### src/rtl/lane_pulse_collector.sv
// Per-lane saturating pulse counters, drained round-robin as (lane, count, sat)
// records over a valid/ready interface. Counts taken out are subtracted, never cleared.
module lane_pulse_collector #(
  parameter int LANES  = 4,
  parameter int CNT_W  = 8,
  parameter int LANE_W = $clog2(LANES)
) (
  input  logic              clk,
  input  logic              rst_n,
  input  logic [LANES-1:0]  pulse_i,
  output logic              out_valid,
  input  logic              out_ready,
  output logic [LANE_W-1:0] out_lane,
  output logic [CNT_W-1:0]  out_count,
  output logic              out_sat
);

  localparam logic [CNT_W-1:0]  CNT_MAX   = '1;
  localparam logic [LANE_W:0]   LANES_V   = (LANE_W+1)'(LANES);
  localparam logic [LANE_W-1:0] LAST_LANE = LANE_W'(LANES-1);

  typedef enum logic {ST_IDLE, ST_PRESENT} state_t;

  state_t            r_state;
  logic [LANE_W-1:0] r_ptr;

  logic [CNT_W-1:0]  w_cnt  [LANES];
  logic [LANES-1:0]  w_sat;
  logic [LANE_W:0]   w_dist [LANES];
  logic              w_handshake;

  assign w_handshake = out_valid && out_ready;

  generate
    for (genvar gi = 0; gi < LANES; gi++) begin : g_lane
      localparam logic [LANE_W:0] LANE_IDX = (LANE_W+1)'(gi);

      logic [CNT_W-1:0] r_cnt;
      logic             r_sat;
      logic             w_take;
      logic [CNT_W-1:0] w_base;
      logic [CNT_W:0]   w_sum;

      // The snapshot is removed before this cycle's pulse is added.
      assign w_take = w_handshake && (out_lane == LANE_W'(gi));
      assign w_base = w_take ? (r_cnt - out_count) : r_cnt;
      assign w_sum  = {1'b0, w_base} + {{CNT_W{1'b0}}, pulse_i[gi]};

      always_ff @(posedge clk or negedge rst_n) begin
        if (!rst_n) begin
          r_cnt <= '0;
          r_sat <= 1'b0;
        end else if (w_sum[CNT_W]) begin
          r_cnt <= CNT_MAX;
          r_sat <= 1'b1;
        end else begin
          r_cnt <= w_sum[CNT_W-1:0];
          if (w_take) begin
            r_sat <= 1'b0;
          end
        end
      end

      assign w_cnt[gi] = r_cnt;
      assign w_sat[gi] = r_sat;

      // Distance from the search pointer, wrapping at LANES (not a power of two in general).
      assign w_dist[gi] = (LANE_IDX >= {1'b0, r_ptr}) ? (LANE_IDX - {1'b0, r_ptr})
                                                      : (LANE_IDX + LANES_V - {1'b0, r_ptr});
    end
  endgenerate

  logic              w_found;
  logic [LANE_W-1:0] w_sel_lane;
  logic [CNT_W-1:0]  w_sel_cnt;
  logic              w_sel_sat;
  logic [LANE_W:0]   w_best;

  // Non-zero lane closest to the pointer wins.
  always_comb begin
    w_found    = 1'b0;
    w_sel_lane = '0;
    w_sel_cnt  = '0;
    w_sel_sat  = 1'b0;
    w_best     = '0;
    for (int j = 0; j < LANES; j++) begin
      if ((w_cnt[j] != '0) && (!w_found || (w_dist[j] < w_best))) begin
        w_found    = 1'b1;
        w_sel_lane = LANE_W'(j);
        w_sel_cnt  = w_cnt[j];
        w_sel_sat  = w_sat[j];
        w_best     = w_dist[j];
      end
    end
  end

  always_ff @(posedge clk or negedge rst_n) begin
    if (!rst_n) begin
      r_state   <= ST_IDLE;
      r_ptr     <= '0;
      out_valid <= 1'b0;
      out_lane  <= '0;
      out_count <= '0;
      out_sat   <= 1'b0;
    end else begin
      case (r_state)
        ST_IDLE: begin
          if (w_found) begin
            out_valid <= 1'b1;
            out_lane  <= w_sel_lane;
            out_count <= w_sel_cnt;
            out_sat   <= w_sel_sat;
            r_state   <= ST_PRESENT;
          end
        end
        ST_PRESENT: begin
          if (out_ready) begin
            out_valid <= 1'b0;
            r_ptr     <= (out_lane == LAST_LANE) ? '0 : out_lane + 1'b1;
            r_state   <= ST_IDLE;
          end
        end
        default: r_state <= ST_IDLE;
      endcase
    end
  end

endmodule
### config.mk
export PLATFORM = ihp-sg13g2
export DESIGN_NAME = lane_pulse_collector
export DESIGN_NICKNAME = d
export VERILOG_FILES = /design/src/rtl/lane_pulse_collector.sv
export SDC_FILE = /design/constraint.sdc
export NUM_CORES = 1
export LEC_CHECK = 0
export BUFFER_PORTS_ARGS = -buffer_cell sg13g2_buf_2
export CAP_MARGIN = 20
export CORE_MARGIN = 24
export CORE_UTILIZATION = 50
export CTS_CLUSTER_DIAMETER = 80
export DETAILED_ROUTE_END_ITERATION = 8
export MAX_ROUTING_LAYER = Metal4
export PLACE_DENSITY = 0.67
export SYNTH_ARGS = -nofsm -noshare
export SYNTH_HDL_FRONTEND = slang
export SYNTH_SLANG_ARGS = --single-unit
### constraint.sdc
create_clock -name clk -period 5.55 [get_ports clk]
set_input_delay 0.8325 -clock clk [delete_from_list [all_inputs] [get_ports clk]]
set_output_delay 0.8325 -clock clk [all_outputs]
set_load 0.005 [all_outputs]
### ihp-sg13g2_excerpts/config.mk
# Excerpt of ihp-sg13g2/config.mk
# The design's config.mk overrides what is set with ?=.
export DONT_USE_CELLS += \
sg13g2_lgcp_1 \
sg13g2_sighold \
sg13g2_slgcp_1 \
sg13g2_dfrbp_2
export CORE_MARGIN ?= 17.5
export PLACE_DENSITY ?= 0.65
export MIN_ROUTING_LAYER    ?= Metal2
export MAX_ROUTING_LAYER    ?= Metal5
### ihp-sg13g2_excerpts/tech.lef
# Excerpt of ihp-sg13g2/lef/sg13g2_tech.lef
LAYER Metal2
  TYPE ROUTING ;
  DIRECTION VERTICAL ;
  PITCH 0.48 ;
  WIDTH 0.20 ;
END Metal2
LAYER Metal3
  TYPE ROUTING ;
  DIRECTION HORIZONTAL ;
  PITCH 0.42 ;
  WIDTH 0.20 ;
END Metal3
LAYER Metal4
  TYPE ROUTING ;
  DIRECTION VERTICAL ;
  PITCH 0.48 ;
  WIDTH 0.20 ;
END Metal4
LAYER Metal5
  TYPE ROUTING ;
  DIRECTION HORIZONTAL ;
  PITCH 0.42 ;
  WIDTH 0.20 ;
END Metal5
# Excerpt of ihp-sg13g2/lef/sg13g2_stdcell.lef
SITE CoreSite
  CLASS CORE ;
  SIZE 0.48 BY 3.78 ;
END CoreSite
### ihp-sg13g2_excerpts/setRC.tcl
# Excerpt of ihp-sg13g2/setRC.tcl
# kohm/um and pF/um, for estimates until the routed wires are extracted.
set_layer_rc -layer Metal2 -resistance 2.53519E-03 -capacitance 1.69121E-04
set_layer_rc -layer Metal3 -resistance 1.54329E-03 -capacitance 1.82832E-04
set_layer_rc -layer Metal4 -resistance 6.31424E-04 -capacitance 1.66454E-04
set_layer_rc -layer Metal5 -resistance 6.84051E-04 -capacitance 8.57431E-05
set_wire_rc -signal -resistance 2.07259E-03 -capacitance 1.73072E-04
set_wire_rc -clock -resistance 2.48603E-03 -capacitance 1.44812E-04
### ihp-sg13g2_excerpts/cells.lib
/* An excerpt, not the whole library; the values are those that the flow read. Cells: for some kinds
   of gate, the type with the most instances after synthesis (run 1). Some cells of the worst setup
   path after synthesis (run 1) are included. Delay tables are given for some arcs of that path, cut
   to the rows and columns near its slews and loads. Of an arc's conditions, only those that set its
   delay on the path are kept. Other cells, attributes and tables are omitted. */
/* ihp-sg13g2/lib/sg13g2_stdcell_typ_1p20V_25C.lib */
library (sg13g2_stdcell_typ_1p20V_25C) {
  delay_model : table_lookup;
  capacitive_load_unit (1,pf);
  leakage_power_unit : "1pW";
  time_unit : "1ns";
  voltage_unit : "1V";
  nom_temperature : 25;
  nom_voltage : 1.2;
  operating_conditions (sg13g2_stdcell_typ_1p20V_25C) {
    process : 1;
    temperature : 25;
    voltage : 1.2;
  }
  lu_table_template (TIMING_DELAY_7x7ds1) {
    variable_1 : input_net_transition;
    variable_2 : total_output_net_capacitance;
  }
  cell (sg13g2_a21oi_1) {
    area : 9.072;
    cell_leakage_power : 114.477;
    pin (Y) {
      direction : "output";
      function : "!((A1*A2)+B1)";
    }
    pin (A1) {
      direction : "input";
      capacitance : 0.00301392;
      rise_capacitance : 0.00298592;
      fall_capacitance : 0.00304192;
    }
    pin (A2) {
      direction : "input";
      capacitance : 0.00304949;
      rise_capacitance : 0.00309582;
      fall_capacitance : 0.00300316;
    }
    pin (B1) {
      direction : "input";
      capacitance : 0.00287829;
      rise_capacitance : 0.0029488;
      fall_capacitance : 0.00280779;
    }
  }
  cell (sg13g2_a221oi_1) {
    area : 14.5152;
    pin (Y) {
      direction : "output";
      function : "!((A1*A2)+(B1*B2)+C1)";
      timing () {
        related_pin : "A2";
        timing_sense : negative_unate;
        timing_type : combinational;
        when : "(A1 * B1 * !B2 * !C1)";
        cell_rise (TIMING_DELAY_7x7ds1) {
          index_1 ("0.0186, 0.0966");
          index_2 ("0.001, 0.0234");
          values ( \
            "0.118621, 0.318279", \
            "0.148888, 0.349803" \
          );
        }
      }
    }
    pin (A1) {
      direction : "input";
      capacitance : 0.00296655;
      rise_capacitance : 0.00294125;
      fall_capacitance : 0.00299185;
    }
    pin (A2) {
      direction : "input";
      capacitance : 0.00300247;
      rise_capacitance : 0.00305076;
      fall_capacitance : 0.00295419;
    }
    pin (B1) {
      direction : "input";
      capacitance : 0.00292453;
      rise_capacitance : 0.00291621;
      fall_capacitance : 0.00293285;
    }
    pin (B2) {
      direction : "input";
      capacitance : 0.00302059;
      rise_capacitance : 0.00308525;
      fall_capacitance : 0.00295594;
    }
    pin (C1) {
      direction : "input";
      capacitance : 0.0028559;
      rise_capacitance : 0.00293337;
      fall_capacitance : 0.00277843;
    }
  }
  cell (sg13g2_and2_1) {
    area : 9.072;
    pin (X) {
      direction : "output";
      function : "(A*B)";
      timing () {
        related_pin : "A";
        timing_sense : positive_unate;
        timing_type : combinational;
        cell_rise (TIMING_DELAY_7x7ds1) {
          index_1 ("0.0966, 0.174, 0.3294");
          index_2 ("0.001, 0.0234");
          values ( \
            "0.0984872, 0.168245", \
            "0.119611, 0.190195", \
            "0.149466, 0.222967" \
          );
        }
      }
    }
    pin (A) {
      direction : "input";
      capacitance : 0.00254256;
      rise_capacitance : 0.00254437;
      fall_capacitance : 0.00254074;
    }
    pin (B) {
      direction : "input";
      capacitance : 0.00253612;
      rise_capacitance : 0.0025895;
      fall_capacitance : 0.00248274;
    }
  }
  cell (sg13g2_buf_8) {
    area : 23.5872;
    pin (X) {
      direction : "output";
      function : "A";
      timing () {
        related_pin : "A";
        timing_sense : positive_unate;
        timing_type : combinational;
        cell_rise (TIMING_DELAY_7x7ds1) {
          index_1 ("0.0186, 0.0966, 0.174");
          index_2 ("0.001, 0.1872, 0.312");
          values ( \
            "0.0558704, 0.128711, 0.172578", \
            "0.0936785, 0.167695, 0.211413", \
            "0.118276, 0.194256, 0.23788" \
          );
        }
      }
    }
    pin (A) {
      direction : "input";
      capacitance : 0.00856578;
      rise_capacitance : 0.00870885;
      fall_capacitance : 0.00842272;
    }
  }
  cell (sg13g2_dfrbpq_1) {
    area : 48.9888;
    cell_leakage_power : 510.516;
    pin (Q) {
      direction : "output";
      function : "IQ";
    }
    pin (CLK) {
      direction : "input";
      capacitance : 0.00276968;
      rise_capacitance : 0.00296935;
      fall_capacitance : 0.00253673;
    }
    pin (D) {
      direction : "input";
      capacitance : 0.00141962;
      rise_capacitance : 0.00140953;
      fall_capacitance : 0.00142972;
    }
    pin (RESET_B) {
      direction : "input";
      capacitance : 0.00508666;
      rise_capacitance : 0.00509659;
      fall_capacitance : 0.00507838;
    }
    ff (IQ,IQN) {
      clear : "RESET_B'";
      clocked_on : "CLK";
      next_state : "D";
    }
  }
  cell (sg13g2_nand2_1) {
    area : 7.2576;
    cell_leakage_power : 81.2456;
    pin (Y) {
      direction : "output";
      function : "!(A*B)";
    }
    pin (A) {
      direction : "input";
      capacitance : 0.00288593;
      rise_capacitance : 0.00292764;
      fall_capacitance : 0.00284422;
    }
    pin (B) {
      direction : "input";
      capacitance : 0.00297812;
      rise_capacitance : 0.00309603;
      fall_capacitance : 0.0028602;
    }
  }
  cell (sg13g2_nand3_1) {
    area : 9.072;
    pin (Y) {
      direction : "output";
      function : "!(A*B*C)";
      timing () {
        related_pin : "C";
        timing_sense : negative_unate;
        timing_type : combinational;
        cell_fall (TIMING_DELAY_7x7ds1) {
          index_1 ("0.0186, 0.0966");
          index_2 ("0.001, 0.0234");
          values ( \
            "0.0571511, 0.192513", \
            "0.0828929, 0.223763" \
          );
        }
      }
    }
    pin (A) {
      direction : "input";
      capacitance : 0.00287977;
      rise_capacitance : 0.00291574;
      fall_capacitance : 0.0028438;
    }
    pin (B) {
      direction : "input";
      capacitance : 0.00300949;
      rise_capacitance : 0.00311491;
      fall_capacitance : 0.00290407;
    }
    pin (C) {
      direction : "input";
      capacitance : 0.00297917;
      rise_capacitance : 0.00310025;
      fall_capacitance : 0.00285809;
    }
  }
  cell (sg13g2_nor2_1) {
    area : 7.2576;
    pin (Y) {
      direction : "output";
      function : "!(A+B)";
      timing () {
        related_pin : "B";
        timing_sense : negative_unate;
        timing_type : combinational;
        cell_rise (TIMING_DELAY_7x7ds1) {
          index_1 ("0.0186, 0.0966");
          index_2 ("0.001, 0.0234");
          values ( \
            "0.0354437, 0.167884", \
            "0.0583183, 0.203188" \
          );
        }
      }
    }
    pin (A) {
      direction : "input";
      capacitance : 0.00304068;
      rise_capacitance : 0.00301218;
      fall_capacitance : 0.00306918;
    }
    pin (B) {
      direction : "input";
      capacitance : 0.00291906;
      rise_capacitance : 0.00299277;
      fall_capacitance : 0.00284534;
    }
  }
  cell (sg13g2_o21ai_1) {
    area : 9.072;
    cell_leakage_power : 126.64;
    pin (Y) {
      direction : "output";
      function : "!((A1+A2)*B1)";
      timing () {
        related_pin : "B1";
        timing_sense : negative_unate;
        timing_type : combinational;
        when : "(!A1 * A2)";
        cell_rise (TIMING_DELAY_7x7ds1) {
          index_1 ("0.0186, 0.0966, 0.174");
          index_2 ("0.001, 0.0234, 0.039");
          values ( \
            "0.0262113, 0.103863, 0.156151", \
            "0.049992, 0.147256, 0.200681", \
            "0.0625123, 0.18345, 0.241251" \
          );
        }
      }
    }
    pin (A1) {
      direction : "input";
      capacitance : 0.00337155;
      rise_capacitance : 0.00346418;
      fall_capacitance : 0.00327892;
    }
    pin (A2) {
      direction : "input";
      capacitance : 0.0033406;
      rise_capacitance : 0.00352754;
      fall_capacitance : 0.00315366;
    }
    pin (B1) {
      direction : "input";
      capacitance : 0.00320963;
      rise_capacitance : 0.00329962;
      fall_capacitance : 0.00311964;
    }
  }
  cell (sg13g2_or2_1) {
    area : 9.072;
    pin (X) {
      direction : "output";
      function : "(A+B)";
      timing () {
        related_pin : "B";
        timing_sense : positive_unate;
        timing_type : combinational;
        cell_fall (TIMING_DELAY_7x7ds1) {
          index_1 ("0.0186, 0.0966, 0.174, 0.3294");
          index_2 ("0.001, 0.0234");
          values ( \
            "0.0860163, 0.150795", \
            "0.117977, 0.183621", \
            "0.140645, 0.207804", \
            "0.173712, 0.24389" \
          );
        }
      }
    }
    pin (A) {
      direction : "input";
      capacitance : 0.00246875;
      rise_capacitance : 0.0024593;
      fall_capacitance : 0.00247819;
    }
    pin (B) {
      direction : "input";
      capacitance : 0.00229712;
      rise_capacitance : 0.00234896;
      fall_capacitance : 0.00224527;
    }
  }
}
======== Use of the excerpt's cells after synthesis (run 1) ========
instances and area
  cell                           count  area (um^2)
  o21ai_1                        72     653.2
  nand2_1                        72     522.5
  a21oi_1                        61     553.4
  dfrbpq_1                       51     2498.4
  nor2_1                         50     362.9
  nand3_1                        32     290.3
  or2_1                          17     154.2
  a221oi_1                       15     217.7
  and2_1                         15     136.1
  buf_8                          7      165.1
  types not in the excerpt (29)  339    3746.1
  total                          731    9300.0

======== Slew, load and delay along the worst setup path after synthesis (run 1) ========
Ideal clock, no wire load.
start of the path
  path kind ............................... input-to-reg
  input arrival ........................... 0.8325 ns
arc by arc
  cell      pins   edge in and out  input slew (ns)  output load (pF)  arc delay (ns)
  nand3b_1  C->Y   rise->fall       0.0000           0.0106            0.1123
  or2_1     B->X   fall->fall       0.1175           0.0088            0.1472
  buf_4     A->X   fall->fall       0.0467           0.0280            0.0948
  nor2_1    B->Y   fall->rise       0.0368           0.0033            0.0547
  o21ai_1   B1->Y  rise->fall       0.0541           0.0056            0.0613
  a21o_1    A2->X  fall->fall       0.0568           0.0054            0.1287
  a221oi_1  A2->Y  fall->rise       0.0348           0.0090            0.1965
  and2_1    A->X   rise->rise       0.1814           0.0087            0.1454
  buf_8     A->X   rise->rise       0.0532           0.0142            0.0778
  nand3_1   C->Y   rise->fall       0.0224           0.0036            0.0738
  buf_4     A->X   fall->fall       0.0705           0.0259            0.1047
  o21ai_1   B1->Y  fall->rise       0.0360           0.0014            0.0330
end of the path
  arrival time ............................ 2.0627 ns
  data required time ...................... 5.4220 ns
  path slack .............................. 3.3593 ns

==> qor.csv, run 1 <==
stage,metric,value,unit
outcome,status,"finished, final reports clean",
sta,clock skew,10.0,ps
critical_path,flop-to-flop setup slack,3190,ps
critical_path,CP arrival,2510,ps
synthesis,sequential share of the synthesized area,26.9,%
cts,CTS Root Cell,buf_4,
die,Ports,19,
synthesis,Synth Warn #,1,
routing,WL/cell,25.8,um
critical_path,Critical Path End,g_lane[0].r_sat,
sta,min Tclk post-route,2390,ps
min_path,hold path start,out_sat,
sta,pin slew with the least headroom to its limit,425,ps
critical_path,crit-path cells,buf_2 -> nand3b_1 -> nor2_1 -> buf_1 -> and2_1 -> a221oi_1 -> nand4_1 -> xor2_1 -> and2_1 -> nand3_1 -> o21ai_1,
synthesis,Yosys cell types,39,
die,Core ar.,18000,sq um
critical_path,cells on worst reg2reg path,10,
routing,Metal3 wire length,8480,um
sta,Relative slew margins,83.1,%
cts,"Clk Latency, worst-skew pair",250,ps
die,row count,35,
global_route,largest net degree at the start of global routing,9,
routing,Post-Route WL,19100,um
sta,RSZ-0062 raised after global routing,no,
synthesis,share of the synthesized area in the top cell type,26.9,%
critical_path,Crit. End Element,flop,
die,die width,184,um
critical_path,startpoint type of the worst setup path,input pin,
critical_path,CP max-delay cell,nand3_1,
synthesis,post-synth top area cell,dfrbpq_1,
critical_path,Crit path required time,5670,ps
synthesis,top post-synthesis cells by count,"72 x nand2_1, 72 x o21ai_1, 61 x a21oi_1",
die,Initial Util,51.6,%
critical_path,critical path class,input pin to flop,
sta,max-fanout violation count,0,
synthesis,Post-synth top flop,dfrbpq_1,
final_layout,fin area,9170,sq um
routing,drt drc,0,
critical_path,Worst setup startpoint,out_ready,
critical_path,Buf/Inv on CP,2,
final_layout,fin nets,745,
global_route,vias in the first global route,4876,
synthesis,Gate Count Post-Synth,731,
die,# Taps,0,
job,max-cap check violation count,0,
cts,cts bufs inserted,9,
cts,CTS clock-pin slew for the worst setup and hold paths,60,ps
critical_path,"slowest stage delay, CP",280,ps
place,IO buf count,18,
sta,Final TNS setup,0,ps
place,hpwl dp,15000,um
synthesis,Area contributors post-synth,"dfrbpq_1 27%, o21ai_1 7.0%, a21oi_1 6.0%",
cts,total clock sinks,51,
routing,via/cell ratio,6.99,
synthesis,"FF+latch count, synth",51,
sta,Pins Over Slew Limit,0,
cts,hold_buf cts,0,
min_path,worst min path class,flop to flop,
sta,final setup fails,0,
routing,DR pass1 iterations,4,
place,Placer Congestion,0.595,
power,Power per Cell Area,251,nW/um^2
sta,Fin. Hold Viols,0,
sta,maximum clock rate,419,MHz
cts,setup bufs post-CTS,0,
final_layout,P&R area growth vs syn,-1.39,%
synthesis,"Net Count, Synth",738,
power,Peak VDD IR,3.33,mV
global_route,initial antenna violation count,0,
critical_path,kind of cell adding the most delay to the critical path,simple AND/OR/NAND/NOR gates,
routing,Metal2 wire length,9460,um
routing,routed via count,5183,
synthesis,cell area after synthesis,9300,sq um
routing,first-iteration detailed-routing DRC count,464,
cts,Clock Tree Buf Depth,2,
sta,Final period util,43.0,%
final_layout,share of cells above drive strength 1,6.48,%
global_route,GR Util All Layers,10.7,%
critical_path,crit-path most repeated cell,and2_1,
global_route,grt ovf,0,
critical_path,CP Max Fanout,8,
die,Die H,184,um
final_layout,diodes inserted,0,
place,"Cell Area, Placed",9010,sq um
global_route,first-pass GRT wire length,30900,um
critical_path,r2r startpoint,out_count[1],
die,die area,34000,sq um
cts,"Gates resized, CTS repair",0,
cts,CTS tree,done,
synthesis,Syn Area/Cell,12.7,sq um
power,P_leak,583,nW
critical_path,Levels on crit path,11,
routing,Final ANT Viol Nets,0,
routing,Metal4 routed WL,1170,um
cts,htree depth,3,
critical_path,Reg2Reg Capture Point,g_lane[0].r_sat,
how the worst min path moves through the flow:
| stage | to | cells past startpoint |
|---|---|---|
| final | out_sat | 2 |
| after global routing | out_sat | 2 |
| after CTS | out_sat | 2 |
| after detailed placement | out_sat | 2 |
| after global placement | out_sat | 2 |
| after floorplan | out_sat | 2 |
registers in the layout, indices dropped and copies added (netlist names):
signal / cells
g_lane.r_cnt: 32
g_lane.r_sat: 4
out_count: 8
out_lane: 2
out_sat: 1
out_valid: 1
r_ptr: 2
r_state: 1
kinds of logic (layout without fill, tap and decap cells):
kind of cell,after synthesis,in the layout,share of synthesized area (%)
DFF,51,51,26.9
and+or+nand+nor,343,343,34.2
muxes,10,10,1.95
AOI/OAI and AO/OA,184,184,20.0
buffers and inverters,101,111,10.5
xor gates and xnor gates,42,42,6.56
per-layer routing:
metal / share of wire, % / vias to the layer above / GRT usage (%)
Metal3: 44 / 214 / 11.9
Metal4: 6.1 / 0 / 0.120
Metal2: 50 / 2391 / 19.8
Metal5: 0 / - / -
Metal1: - / 2578 / -
placed cells by master (no fill, tap or decap), types with 18 or more instances in the layout:
cell / netlist / final
nand2_1: 72 / 72
o21ai_1: 72 / 72
a21oi_1: 61 / 61
buf_1: 39 / 53
dfrbpq_1: 51 / 51
nor2_1: 50 / 50
nand3_1: 32 / 32
xnor2_1: 32 / 32
inv_1: 25 / 30
nand2b_1: 27 / 27
nor2b_1: 25 / 25
nor4_1: 18 / 18
buf_2: 12 / 18
area by class of cell:
type | instances | area, sq um
clock inverter | 5 | 27.2
fill | 1102 | 8860
clock buffer | 9 | 131
timing repair buffer | 71 | 548
inverter | 26 | 143
multi-input combinational | 579 | 5820
sequential | 51 | 2500
through the flow:
step | std cells | utilization (%) | total power [W] | hold slack, ps | setup slack [ps]
6_report | 741 | 50.9 | 0.00231 | 296 | 3160
5_1_grt | 741 | 50.9 | 0.00249 | 324 | 2980
4_1_cts | 741 | 50.9 | 0.00229 | 301 | 3190
3_5_place_dp | 727 | 50.0 | 0.00214 | 285 | 2930
3_3_place_gp | 727 | 50.0 | 0.00210 | 275 | 2990
2_1_floorplan | 731 | - | 0.00192 | 270 | 3360
power by group:
part / total [W] / internal [W] / switching (W)
Combinational: 0.00126 / 0.000512 / 0.000747
Clock: 0.000153 / 0.0000627 / 0.0000894
Sequential: 0.000895 / 0.000729 / 0.000166
worst reg2reg max path, delay by kind of cell (launching register included):
| kind | cells | stage delay (ps) |
|---|---|---|
| flip-flops | 1 | 310 |
| buffers and inverters | 1 | 210 |
| AND/OR/NAND/NOR | 5 | 910 |
| AO/OA/AOI/OAI | 4 | 830 |
Note: power is estimated with default switching activity, not from simulation.
==> inputs of run 2 (changes only) <==
PLACE_DENSITY = 0.7   (was 0.67)
clock period = 2 ns   (was 5.55 ns; I/O delays follow)
==> qor.csv, run 2 (synthesized netlist as in run 1, its figures left out) <==
stage,metric,value,unit
place,pre-CTS setup slack,-10.7,ps
routing,DR pass1 iterations,4,
critical_path,Crit path required time,2110,ps
critical_path,CP arrival,2000,ps
die,die width,184,um
cts,Clock Tree Buf Depth,2,
final_layout,P&R area growth vs syn,2.69,%
sta,Relative slew margins,86.4,%
cts,htree depth,3,
place,hpwl dp,15500,um
die,Ports,19,
global_route,vias in the first global route,4989,
routing,Post-Route WL,19900,um
sta,Fin. Hold Viols,0,
die,row count,35,
min_path,worst min path class,input pin to async pin,
critical_path,flop-to-flop setup slack,110,ps
critical_path,critical path class,flop to flop,
routing,first-iteration detailed-routing DRC count,373,
power,Peak VDD IR,6.68,mV
sta,Final period util,94.3,%
final_layout,Final Util,53.0,%
cts,total clock sinks,51,
global_route,GR Util All Layers,11.1,%
final_layout,Regs by FF count,"g_lane.r_cnt: 32 flops, out_count: 8 flops, g_lane.r_sat: 4 flops",
critical_path,cells on worst reg2reg path,12,
final_layout,"commonest non-fill, non-tap cell in the layout",buf_1,
die,Initial Util,51.6,%
final_layout,fin nets,788,
routing,drt drc,0,
final_layout,diodes inserted,0,
sta,max-fanout violation count,0,
critical_path,Crit. End Element,flop,
critical_path,Reg2Reg Capture Point,g_lane[1].r_sat,
cts,cts bufs inserted,9,
final_layout,share of cells above drive strength 1,9.06,%
sta,final setup fails,0,
sta,pin slew with the least headroom to its limit,341,ps
final_layout,"commonest non-fill, non-tap cells in the layout","86 x buf_1, 72 x o21ai_1, 71 x nand2_1",
job,max-cap check violation count,0,
place,IO buf count,18,
cts,CTS tree,done,
die,die area,34000,sq um
routing,Final ANT Viol Nets,0,
sta,Pins Over Slew Limit,0,
sta,clock skew,8.72,ps
final_layout,max FFs per register,32,
critical_path,r2r startpoint,out_count[1],
power,P_leak,558,nW
routing,via/cell ratio,6.78,
global_route,initial antenna violation count,0,
outcome,status,"finished, final reports clean",
die,Core ar.,18000,sq um
critical_path,CP Max Fanout,8,
sta,Final TNS setup,0,ps
routing,routed via count,5316,
global_route,first-pass GRT wire length,31800,um
sta,final worst slack,114,ps
die,# Taps,0,
cts,"Clk Latency, worst-skew pair",240,ps
routing,WL/cell,25.4,um
critical_path,startpoint type of the worst setup path,flop,
final_layout,fillcell total,1115,
power,total power,0.00664,W
die,Die H,184,um
place,Placer Congestion,0.604,
sta,min Tclk post-route,1890,ps
global_route,largest net degree at the start of global routing,9,
final_layout,Biggest register,g_lane.r_cnt,
cts,CTS Root Cell,buf_4,
cts,CTS clock-pin slew for the worst setup and hold paths,50,ps
sta,WHS,304,ps
global_route,grt ovf,0,
sta,maximum clock rate,530,MHz
power,Power per Cell Area,695,nW/um^2
-- run 2: cell count changes in the layout (fill, tap and decap cells not counted), sizes merged --
cell / previous run / this run
buf: 80 / 123
-- run 2: area by class of cell --
class | count | area [sq um] | area share, %
Clock buffer | 9 | 131 | 1.37
Multi-Input combinational cell | 579 | 5860 | 61.4
Inverter | 26 | 143 | 1.50
Timing Repair Buffer | 114 | 884 | 9.25
Sequential cell | 51 | 2500 | 26.2
Clock inverter | 5 | 27.2 | 0.285
-- run 2: through the flow --
step / instance area (sq um) / instances
floorplan: 9300 / 731
global placement: 9230 / 756
detailed placement: 9230 / 756
CTS: 9400 / 771
global route: 9550 / 784
finish: 9550 / 784
-- run 2: layer usage --
layer / GRT usage (%) / routed length [um]
Metal3: 12.0 / 8460
Metal4: 0.239 / 1390
Metal5: - / 0
Metal2: 20.8 / 10100
-- run 2: what timing repair did --
action | in CTS | in global routing
hold buffers | 0 | 0
endpoints found under the setup margin | 5 | 37
gates resized for setup | 0 | 17
cloned | 0 | 0
endpoints found under the hold margin | 0 | 0
pin swaps | 1 | 10
setup buffers | 1 | 13
-- run 2: power by group --
part	internal, W	switching [W]	total (W)
registers	0.00203	0.000409	0.00244
clock network	0.000174	0.000253	0.000428
logic	0.00157	0.00220	0.00377
total	0.00377	0.00287	0.00664
-- run 2: worst max-delay path by stage --
stage | from | cells past startpoint | endpoint | slack (ps)
after global routing | out_count[2] | 11 | g_lane[0].r_cnt[2] | -2
after CTS | out_count[1] | 11 | g_lane[1].r_sat | 3
final | out_count[1] | 12 | g_lane[1].r_sat | 110
after floorplan | g_lane[0].r_cnt[1] | 13 | g_lane[0].r_cnt[4] | 240
after global placement | out_count[0] | 10 | g_lane[1].r_sat | 90
after detailed placement | out_count[1] | 10 | g_lane[1].r_sat | -10
-- run 2: worst max-delay path, cell delays in order (launching register included) --
cell,delay [ps]
dfrbpq_2,260
buf_2,130
nand2b_1,80
a221oi_1,220
buf_1,130
o21ai_1,100
and3_1,130
nor3_2,90
xor2_1,130
and4_2,230
nand3_1,100
buf_4,100
o21ai_1,40
